File: config.mk
export PLATFORM = ihp-sg13g2
export DESIGN_NAME = neuron_mac_ctrl
export DESIGN_NICKNAME = d
export VERILOG_FILES = /design/src/rtl/neuron_mac_ctrl.sv
export SDC_FILE = /design/constraint.sdc
export NUM_CORES = 2
export LEC_CHECK = 0
export CORE_MARGIN = 24
export CORE_UTILIZATION = 65
export DETAILED_ROUTE_END_ITERATION = 7
export DONT_BUFFER_PORTS = 1
export PLACE_DENSITY = 0.76
export SYNTH_ARGS = -nofsm -noshare
export SYNTH_HDL_FRONTEND = slang
export SYNTH_SLANG_ARGS = --single-unit
export TNS_END_PERCENT = 10
File: constraint.sdc
create_clock -name i_clk -period 8.52 [get_ports i_clk]
set_input_delay 1.704 -clock i_clk [delete_from_list [all_inputs] [get_ports i_clk]]
set_output_delay 1.704 -clock i_clk [all_outputs]
set_load 0.005 [all_outputs]
File: src/rtl/neuron_mac_ctrl.sv
// One neuron: streams len weight/activation pairs through a Q16.16 multiplier, saturating-accumulates, adds bias, optional ReLU.
// Latency: done in cycle len+4 after the accepted start (cycle 2 when len==0); start is ignored while busy.

module q16_sat_mul (
  input  logic [31:0] i_a,
  input  logic [31:0] i_b,
  output logic [31:0] o_p
);
  logic signed [63:0] w_a;
  logic signed [63:0] w_b;
  logic signed [63:0] w_full;
  logic signed [63:0] w_sh;

  always_comb begin
    w_a    = {{32{i_a[31]}}, i_a};
    w_b    = {{32{i_b[31]}}, i_b};
    w_full = w_a * w_b;
    // Truncate toward minus infinity, then clamp into the Q16.16 range.
    w_sh   = w_full >>> 16;
    if (w_sh > 64'sh0000_0000_7FFF_FFFF)
      o_p = 32'h7FFF_FFFF;
    else if (w_sh < -64'sh0000_0000_8000_0000)
      o_p = 32'h8000_0000;
    else
      o_p = w_sh[31:0];
  end
endmodule

module neuron_mac_ctrl #(
  parameter int ADDR_W  = 10,
  parameter bit RELU_EN = 1'b1
) (
  input  logic              i_clk,
  input  logic              i_rst_n,
  input  logic              i_start,
  input  logic [ADDR_W-1:0] i_len,
  input  logic [31:0]       i_bias,
  output logic              o_rd_en,
  output logic [ADDR_W-1:0] o_rd_addr,
  input  logic [31:0]       i_w_data,
  input  logic [31:0]       i_x_data,
  output logic              o_busy,
  output logic              o_done,
  output logic [31:0]       o_result
);
  typedef enum logic [2:0] {S_IDLE, S_RUN, S_DRAIN, S_BIAS, S_DONE} state_t;

  state_t              r_state;
  logic [ADDR_W-1:0]   r_len;
  logic [31:0]         r_bias;
  logic [31:0]         r_acc;
  logic                r_rd_en;
  logic [ADDR_W-1:0]   r_rd_addr;
  logic                r_d_vld;
  logic                r_p_vld;
  logic [31:0]         r_prod;
  logic                r_drain;
  logic                r_busy;
  logic                r_done;
  logic [31:0]         r_result;

  logic [31:0]         w_prod;
  logic [31:0]         w_biased;
  logic [31:0]         w_final;
  logic [ADDR_W-1:0]   w_last;

  function automatic logic [31:0] sat_add(input logic [31:0] a, input logic [31:0] b);
    logic [31:0] s;
    s = a + b;
    if ((a[31] == b[31]) && (s[31] != a[31]))
      sat_add = a[31] ? 32'h8000_0000 : 32'h7FFF_FFFF;
    else
      sat_add = s;
  endfunction

  q16_sat_mul u_mul (
    .i_a (i_w_data),
    .i_b (i_x_data),
    .o_p (w_prod)
  );

  assign w_last   = r_len - {{(ADDR_W-1){1'b0}}, 1'b1};
  assign w_biased = sat_add(r_acc, r_bias);
  assign w_final  = (RELU_EN && w_biased[31]) ? 32'h0000_0000 : w_biased;

  always_ff @(posedge i_clk or negedge i_rst_n) begin
    if (!i_rst_n) begin
      r_state   <= S_IDLE;
      r_len     <= '0;
      r_bias    <= '0;
      r_acc     <= '0;
      r_rd_en   <= 1'b0;
      r_rd_addr <= '0;
      r_d_vld   <= 1'b0;
      r_p_vld   <= 1'b0;
      r_prod    <= '0;
      r_drain   <= 1'b0;
      r_busy    <= 1'b0;
      r_done    <= 1'b0;
      r_result  <= '0;
    end else begin
      // Valid bits follow each element: read -> RAM data -> product -> accumulate.
      r_d_vld <= r_rd_en;
      r_p_vld <= r_d_vld;
      if (r_d_vld) r_prod <= w_prod;
      if (r_p_vld) r_acc <= sat_add(r_acc, r_prod);

      case (r_state)
        S_IDLE: begin
          if (i_start) begin
            r_len  <= i_len;
            r_bias <= i_bias;
            r_acc  <= '0;
            r_busy <= 1'b1;
            if (i_len != '0) begin
              r_state   <= S_RUN;
              r_rd_en   <= 1'b1;
              r_rd_addr <= '0;
            end else begin
              r_state <= S_BIAS;
            end
          end
        end
        S_RUN: begin
          if (r_rd_addr == w_last) begin
            r_rd_en <= 1'b0;
            r_drain <= 1'b0;
            r_state <= S_DRAIN;
          end else begin
            r_rd_addr <= r_rd_addr + 1'b1;
          end
        end
        S_DRAIN: begin
          r_drain <= 1'b1;
          if (r_drain) r_state <= S_BIAS;
        end
        S_BIAS: begin
          r_result <= w_final;
          r_done   <= 1'b1;
          r_state  <= S_DONE;
        end
        S_DONE: begin
          r_done  <= 1'b0;
          r_busy  <= 1'b0;
          r_state <= S_IDLE;
        end
        default: r_state <= S_IDLE;
      endcase
    end
  end

  assign o_rd_en   = r_rd_en;
  assign o_rd_addr = r_rd_addr;
  assign o_busy    = r_busy;
  assign o_done    = r_done;
  assign o_result  = r_result;
endmodule
## Word-level counts from Yosys, hierarchy flattened

Cells that the tools add are included.

| storage, ports and cells | value |
|---|---|
| output and inout port bits | 45 |
| logic and storage cells | 74 |
| bits in registers | 157 |

| cells by class | value |
|---|---|
| reductions and logical operators | 14 |
| $lt $le $gt $ge | 2 |
| multiplexer cells | 26 |
| $add $sub $neg | 4 |
| multipliers | 1 |
| equality and inequality tests | 14 |

Operators by type and width:

| cell | count |
|---|---|
| 32-bit 2-to-1 mux | 8 |
| 32-bit adder | 2 |
| 32-bit by 32-bit multiplier with 64-bit output | 1 |
| 48-bit by 32-bit greater-than comparator with 1-bit output (second input constant) | 1 |
| 48-bit by 32-bit < comparator with 1-bit output (second input constant) | 1 |
| 31-bit 2-to-1 mux | 1 |
| 10-bit 2-to-1 mux | 3 |
| 10-bit one-hot mux with 2 select lines | 1 |
| 3-bit one-hot mux with 4 select lines | 1 |
| 10-bit by 1-bit adder with 10-bit output (second input constant) | 1 |
| 10-bit equality test | 1 |
| 2-bit != test (second input constant) | 5 |
| 10-bit nonzero test | 1 |
| 10-bit by 1-bit subtractor with 10-bit output (second input constant) | 1 |
| 3-bit 2-to-1 mux | 3 |
| 1-bit one-hot mux with 2 select lines | 4 |
| 4-bit AND reduction | 2 |
| 2-bit nonzero test | 4 |
| 3-bit by 2-bit equality test with 1-bit output (second input constant) | 2 |
| 2-bit AND reduction | 3 |
| 1-bit 2-to-1 mux | 4 |
| 3-bit by 1-bit equality test with 1-bit output (second input constant) | 1 |
| 3-bit equality test (second input constant) | 1 |
| 3-bit zero test | 1 |
| 5 further kinds | 8 |

## Logic depth before layout (Yosys ltp)

| logic depth | value |
|---|---|
| depth in word-level cells | 7 |
| depth in mapped cells | 52 |

## By module

Synthesis repeated with hierarchy kept, for this count alone.

| second synthesis, totals | value |
|---|---|
| cells, all modules | 11,529 |
| area total of the unflattened synthesis | 126,568.2 um2 |

Modules (own cells, without submodules):

| module | seq. area each (um2) | area each (um2) | instances | cells each |
|---|---|---|---|---|
| q16_sat_mul | 0.0 | 105,700.2 | 1 | 10,059 |
| neuron_mac_ctrl | 7,642.3 | 20,868.0 | 1 | 1,470 |

## Worst setup path before layout

OpenSTA, ideal clock, no wires.

| timing path | value |
|---|---|
| kind | input to register |
| start | input i_w_data[4] |
| end | register r_prod[2] |
| arrival time | 6.645 ns |
| setup slack | 1.749 ns |
| stages | 48 |
| cell sequence | buf_8 buf_8 buf_16 nand4_1 o21ai_1 buf_1 xnor2_1 xnor2_1 a21o_1 buf_1 nand2_1 xnor2_1 xnor2_1 a21o_1 buf_1 nor2_1 a221oi_1 xnor2_1 [12 not listed] o21ai_1 buf_4 a21o_2 a21o_2 and2_2 a221oi_1 buf_4 o21ai_1 a21oi_2 o21ai_1 a21oi_2 xnor2_1 nand4_1 o21ai_1 buf_8 buf_16 nand2_2 a22oi_1 |

| on the way | value |
|---|---|
| cells in the longest elaborated chain, start to end | 4 |

Ends and longest elaborated chain:

| what | RTL line | source |
|---|---|---|
| from (decl) | 40 | `input logic [31:0] i_w_data,` |
| 32-bit by 32-bit multiplier with 64-bit output * | 17 | `w_full = w_a * w_b;` |
| 48-bit by 32-bit < comparator with 1-bit output | 22 | `else if (w_sh < -64'sh0000_0000_8000_0000)` |
| 32-bit 2-to-1 mux | 22 |  |
| 32-bit 2-to-1 mux * | 20 | `if (w_sh > 64'sh0000_0000_7FFF_FFFF)` |
| to (signal assigned) | 105 | `if (r_d_vld) r_prod <= w_prod;` |
| to (decl) | 56 | `logic [31:0] r_prod;` |

Mark *: on every way between the ends. The rest lies on a longest branch, timed or not.
A chain may end at the register's enable or synchronous reset.

## Final worst setup path

| timing path | value |
|---|---|
| start | input i_w_data[11] |
| end | register r_prod[3] |

Same word-level chain as after synthesis.

==> flow_summary.yaml <==
clock_tree:
  cts_buffers: 49
  clock_latency_ns: 0.30
  cts_tree: "built"
  htreeDepth: 5
  root_buffer: "buf_16"
  path_clk_slew_ns: 0.02
  postCtsHoldBufs: 0
  clock_sinks: 156
  cts_buffer_depth: 3
sta:
  setup_tns_ns: 0
  rsz0062_at_grt: "no"
  setup_viol_count_final: 0
  max_freq_ghz: 0.129
  timing.hold.ws_ns: 0.260
  hold_viol: 0
  drv_fanout: 1
  fin_crit_ns: 7.76
  worst_pin_slew_ns: 0.702
  drv_slew: 0
  finalCritPeriodShare_pct: 91.0
  clock_skew_ns: 0.0122
  max_slew_margin_pct: 72.0
min_path:
  worstHoldEndpoint: "r_p_vld"
  hp-class: "flop to flop"
  hold_depth: 0
  min_from: "r_d_vld"
routing:
  drtIter0Drc: 4073
  wl_per_cell_um: 25.6
  drc_errors: 0
  drt_first_pass_iters: 5
  wirelength_mm: 236
  ant_nets: 0
  vias: 60900
  routed_via_density: 6.62
logic_synthesis:
  yosysMostFrequentCell: "nand2_1"
  synth_top_area_share_pct: 22.2
  ys_top_cells_by_area: "xnor2_1 (22%), nand2_1 (11%), o21ai_1 (8.3%)"
  synth_flop_cell: "dfrbpq_1"
  ys_seq_area_share_pct: 6.88
  netlist_instances: 10200
  syn_area_sq_mm: 0.111
  ys_ff_latch: 156
  muxShareOfSynthArea_pct: 1.03
  synth_comb_area_leader: "simple AND/OR/NAND/NOR gates"
  synth_area_leader_cell: "xnor2_1"
  yosys.area_share.xor_xnor_pct: 29.4
  syn-num-nets: 10300
  synthSimpleGateAreaFrac_pct: 29.6
  synth_compound_area_share_pct: 20.2
  yosysWarnings: 1
  syn_area_per_cell_sq_um: 10.9
  synth_common_cells: "nand2_1 (1,746), xnor2_1 (1,699), o21ai_1 (1,020)"
  yosysUniqueCellTypes: 41
layout:
  syn_to_final_growth_pct: -8.70
  fillers: 9624
  nets: 9311
  fin_util_pct: 60.2
  antenna_cells: 0
  finalInstanceArea_sq_mm: 0.101
  drive_gt1_share_pct: 1.38
grt:
  use_metal4_pct: 0.926
  grt_pass1_vias: 56100
  antenna_found_initial: 1
  grt_first_pass_wirelength_mm: 365
  grt_max_degree: 157
  metal2_usage_pct: 31.4
  overflow: 0
  grt_util_metal3_pct: 23.0
  grt-busiest-layer: "Metal2"
  grt_use_total_pct: 13.7
die:
  die_h_um: 462
  coreArea_sq_mm: 0.169
  num_tap_cells: 0
  die_x_um: 462
  start_util_pct: 65.9
  std_cell_rows: 108
  num_io_pins: 154
  die-area_sq_mm: 0.213
worst_setup_path:
  cp-start-kind: "input pin"
  slowest_stage: "a221oi_1"
  r2r_start: "r_acc[0]"
  worstPathArrival_ns: 7.92
  startpoint: "i_w_data[11]"
  crit_family: "compound AO/OA/AOI/OAI gates"
  reg2reg_depth: 35
  path_buf_inv: 4
  cpPeakStageDelay_ns: 0.32
  rr_endpoint: "r_acc[23]"
  regToRegSetupSlack_ns: 2.90
  cp-end-kind: "flop"
  critPathKind: "input pin to flop"
  critPathMaxFanout: 52
  cp.required_ns: 8.68
placed_design:
  dp_hpwl_mm: 180
  routabilityCongestion: 0.528
  dpl-instance-area_sq_mm: 0.0992
  io_buffers: 0
run:
  drv_cap: 0
outcome:
  outcome: "finished, violations left"
  violations: "max-fanout violations"
[flip-flops by register name, indices dropped and copies added (netlist names)]
signal	flops
r_acc	32
r_bias	32
r_prod	32
o_result	31
o_rd_addr	10
r_len	10
r_state	3
o_busy	1
o_done	1
o_rd_en	1
r_d_vld	1
r_drain	1
r_p_vld	1
[what timing repair did]
item                                   CTS  global route
setup buffers                            0             2
resized for setup                        0             0
setup endpoints to repair                0             8
endpoints found under the hold margin    0             0
[how the worst max path moves through the flow]
stage,end,slack [ns],cells past startpoint
floorplan,r_prod[2],1.75,48
global route,r_prod[18],0.19,38
CTS,r_prod[18],0.60,37
detailed placement,r_prod[3],0.26,38
finish,r_prod[3],0.76,39
global placement,r_prod[5],0.46,38
[layer usage]
metal | vias up | routed length, um | part of all wire (%)
Metal5 | - | 989 | 0.42
Metal4 | 46 | 17400 | 7.4
Metal3 | 2435 | 108000 | 46
Metal2 | 27400 | 109000 | 46
Metal1 | 31100 | - | -
[cells in the final DEF, fill, tap and decap left out, types with 102 or more instances in the layout]
cell type     n
nand3_1     147
nand4_1     178
a21oi_1     623
dfrbpq_1    156
nand2b_1    206
inv_1       297
xor2_1      551
o21ai_1    1020
nor2b_1     142
a22oi_1     257
buf_1       114
nor2_1      742
xnor2_1    1699
nand2_1    1746
nor3_1      113
and2_1      295
a21o_1      240
a221oi_1    102
or2_1       234
[logic make-up (layout without fill, tap and decap cells)]
| group | after synthesis | after routing |
|---|---|---|
| DFF | 156 | 156 |
| AOI/OAI and AO/OA | 2256 | 2256 |
| muxes | 62 | 62 |
| other | 1 | 1 |
| buffers and inverters | 1474 | 468 |
| and+or+nand+nor | 4011 | 4011 |
| xor gates and xnor gates | 2250 | 2250 |
[layout make-up]
cell class	count	area, sq um	area share [%]
multi-input cells	8579	89100	87.8
flip-flops and latches	156	7640	7.53
clock buffers	49	2220	2.19
inverters	295	1610	1.59
repair buffers	120	896	0.883
clock inverters	4	21.8	0.0215
tie cells	1	7.26	0.00715
[stage by stage]
step	setup slack, ns	cells
floorplan	1.75	10200
global placement	0.460	9149
detailed placement	0.260	9149
CTS	0.598	9202
global route	0.190	9204
finish	0.763	9204
Power is not shown: default switching activity piles up to over one toggle a cycle in this logic, so the estimate is an artifact.
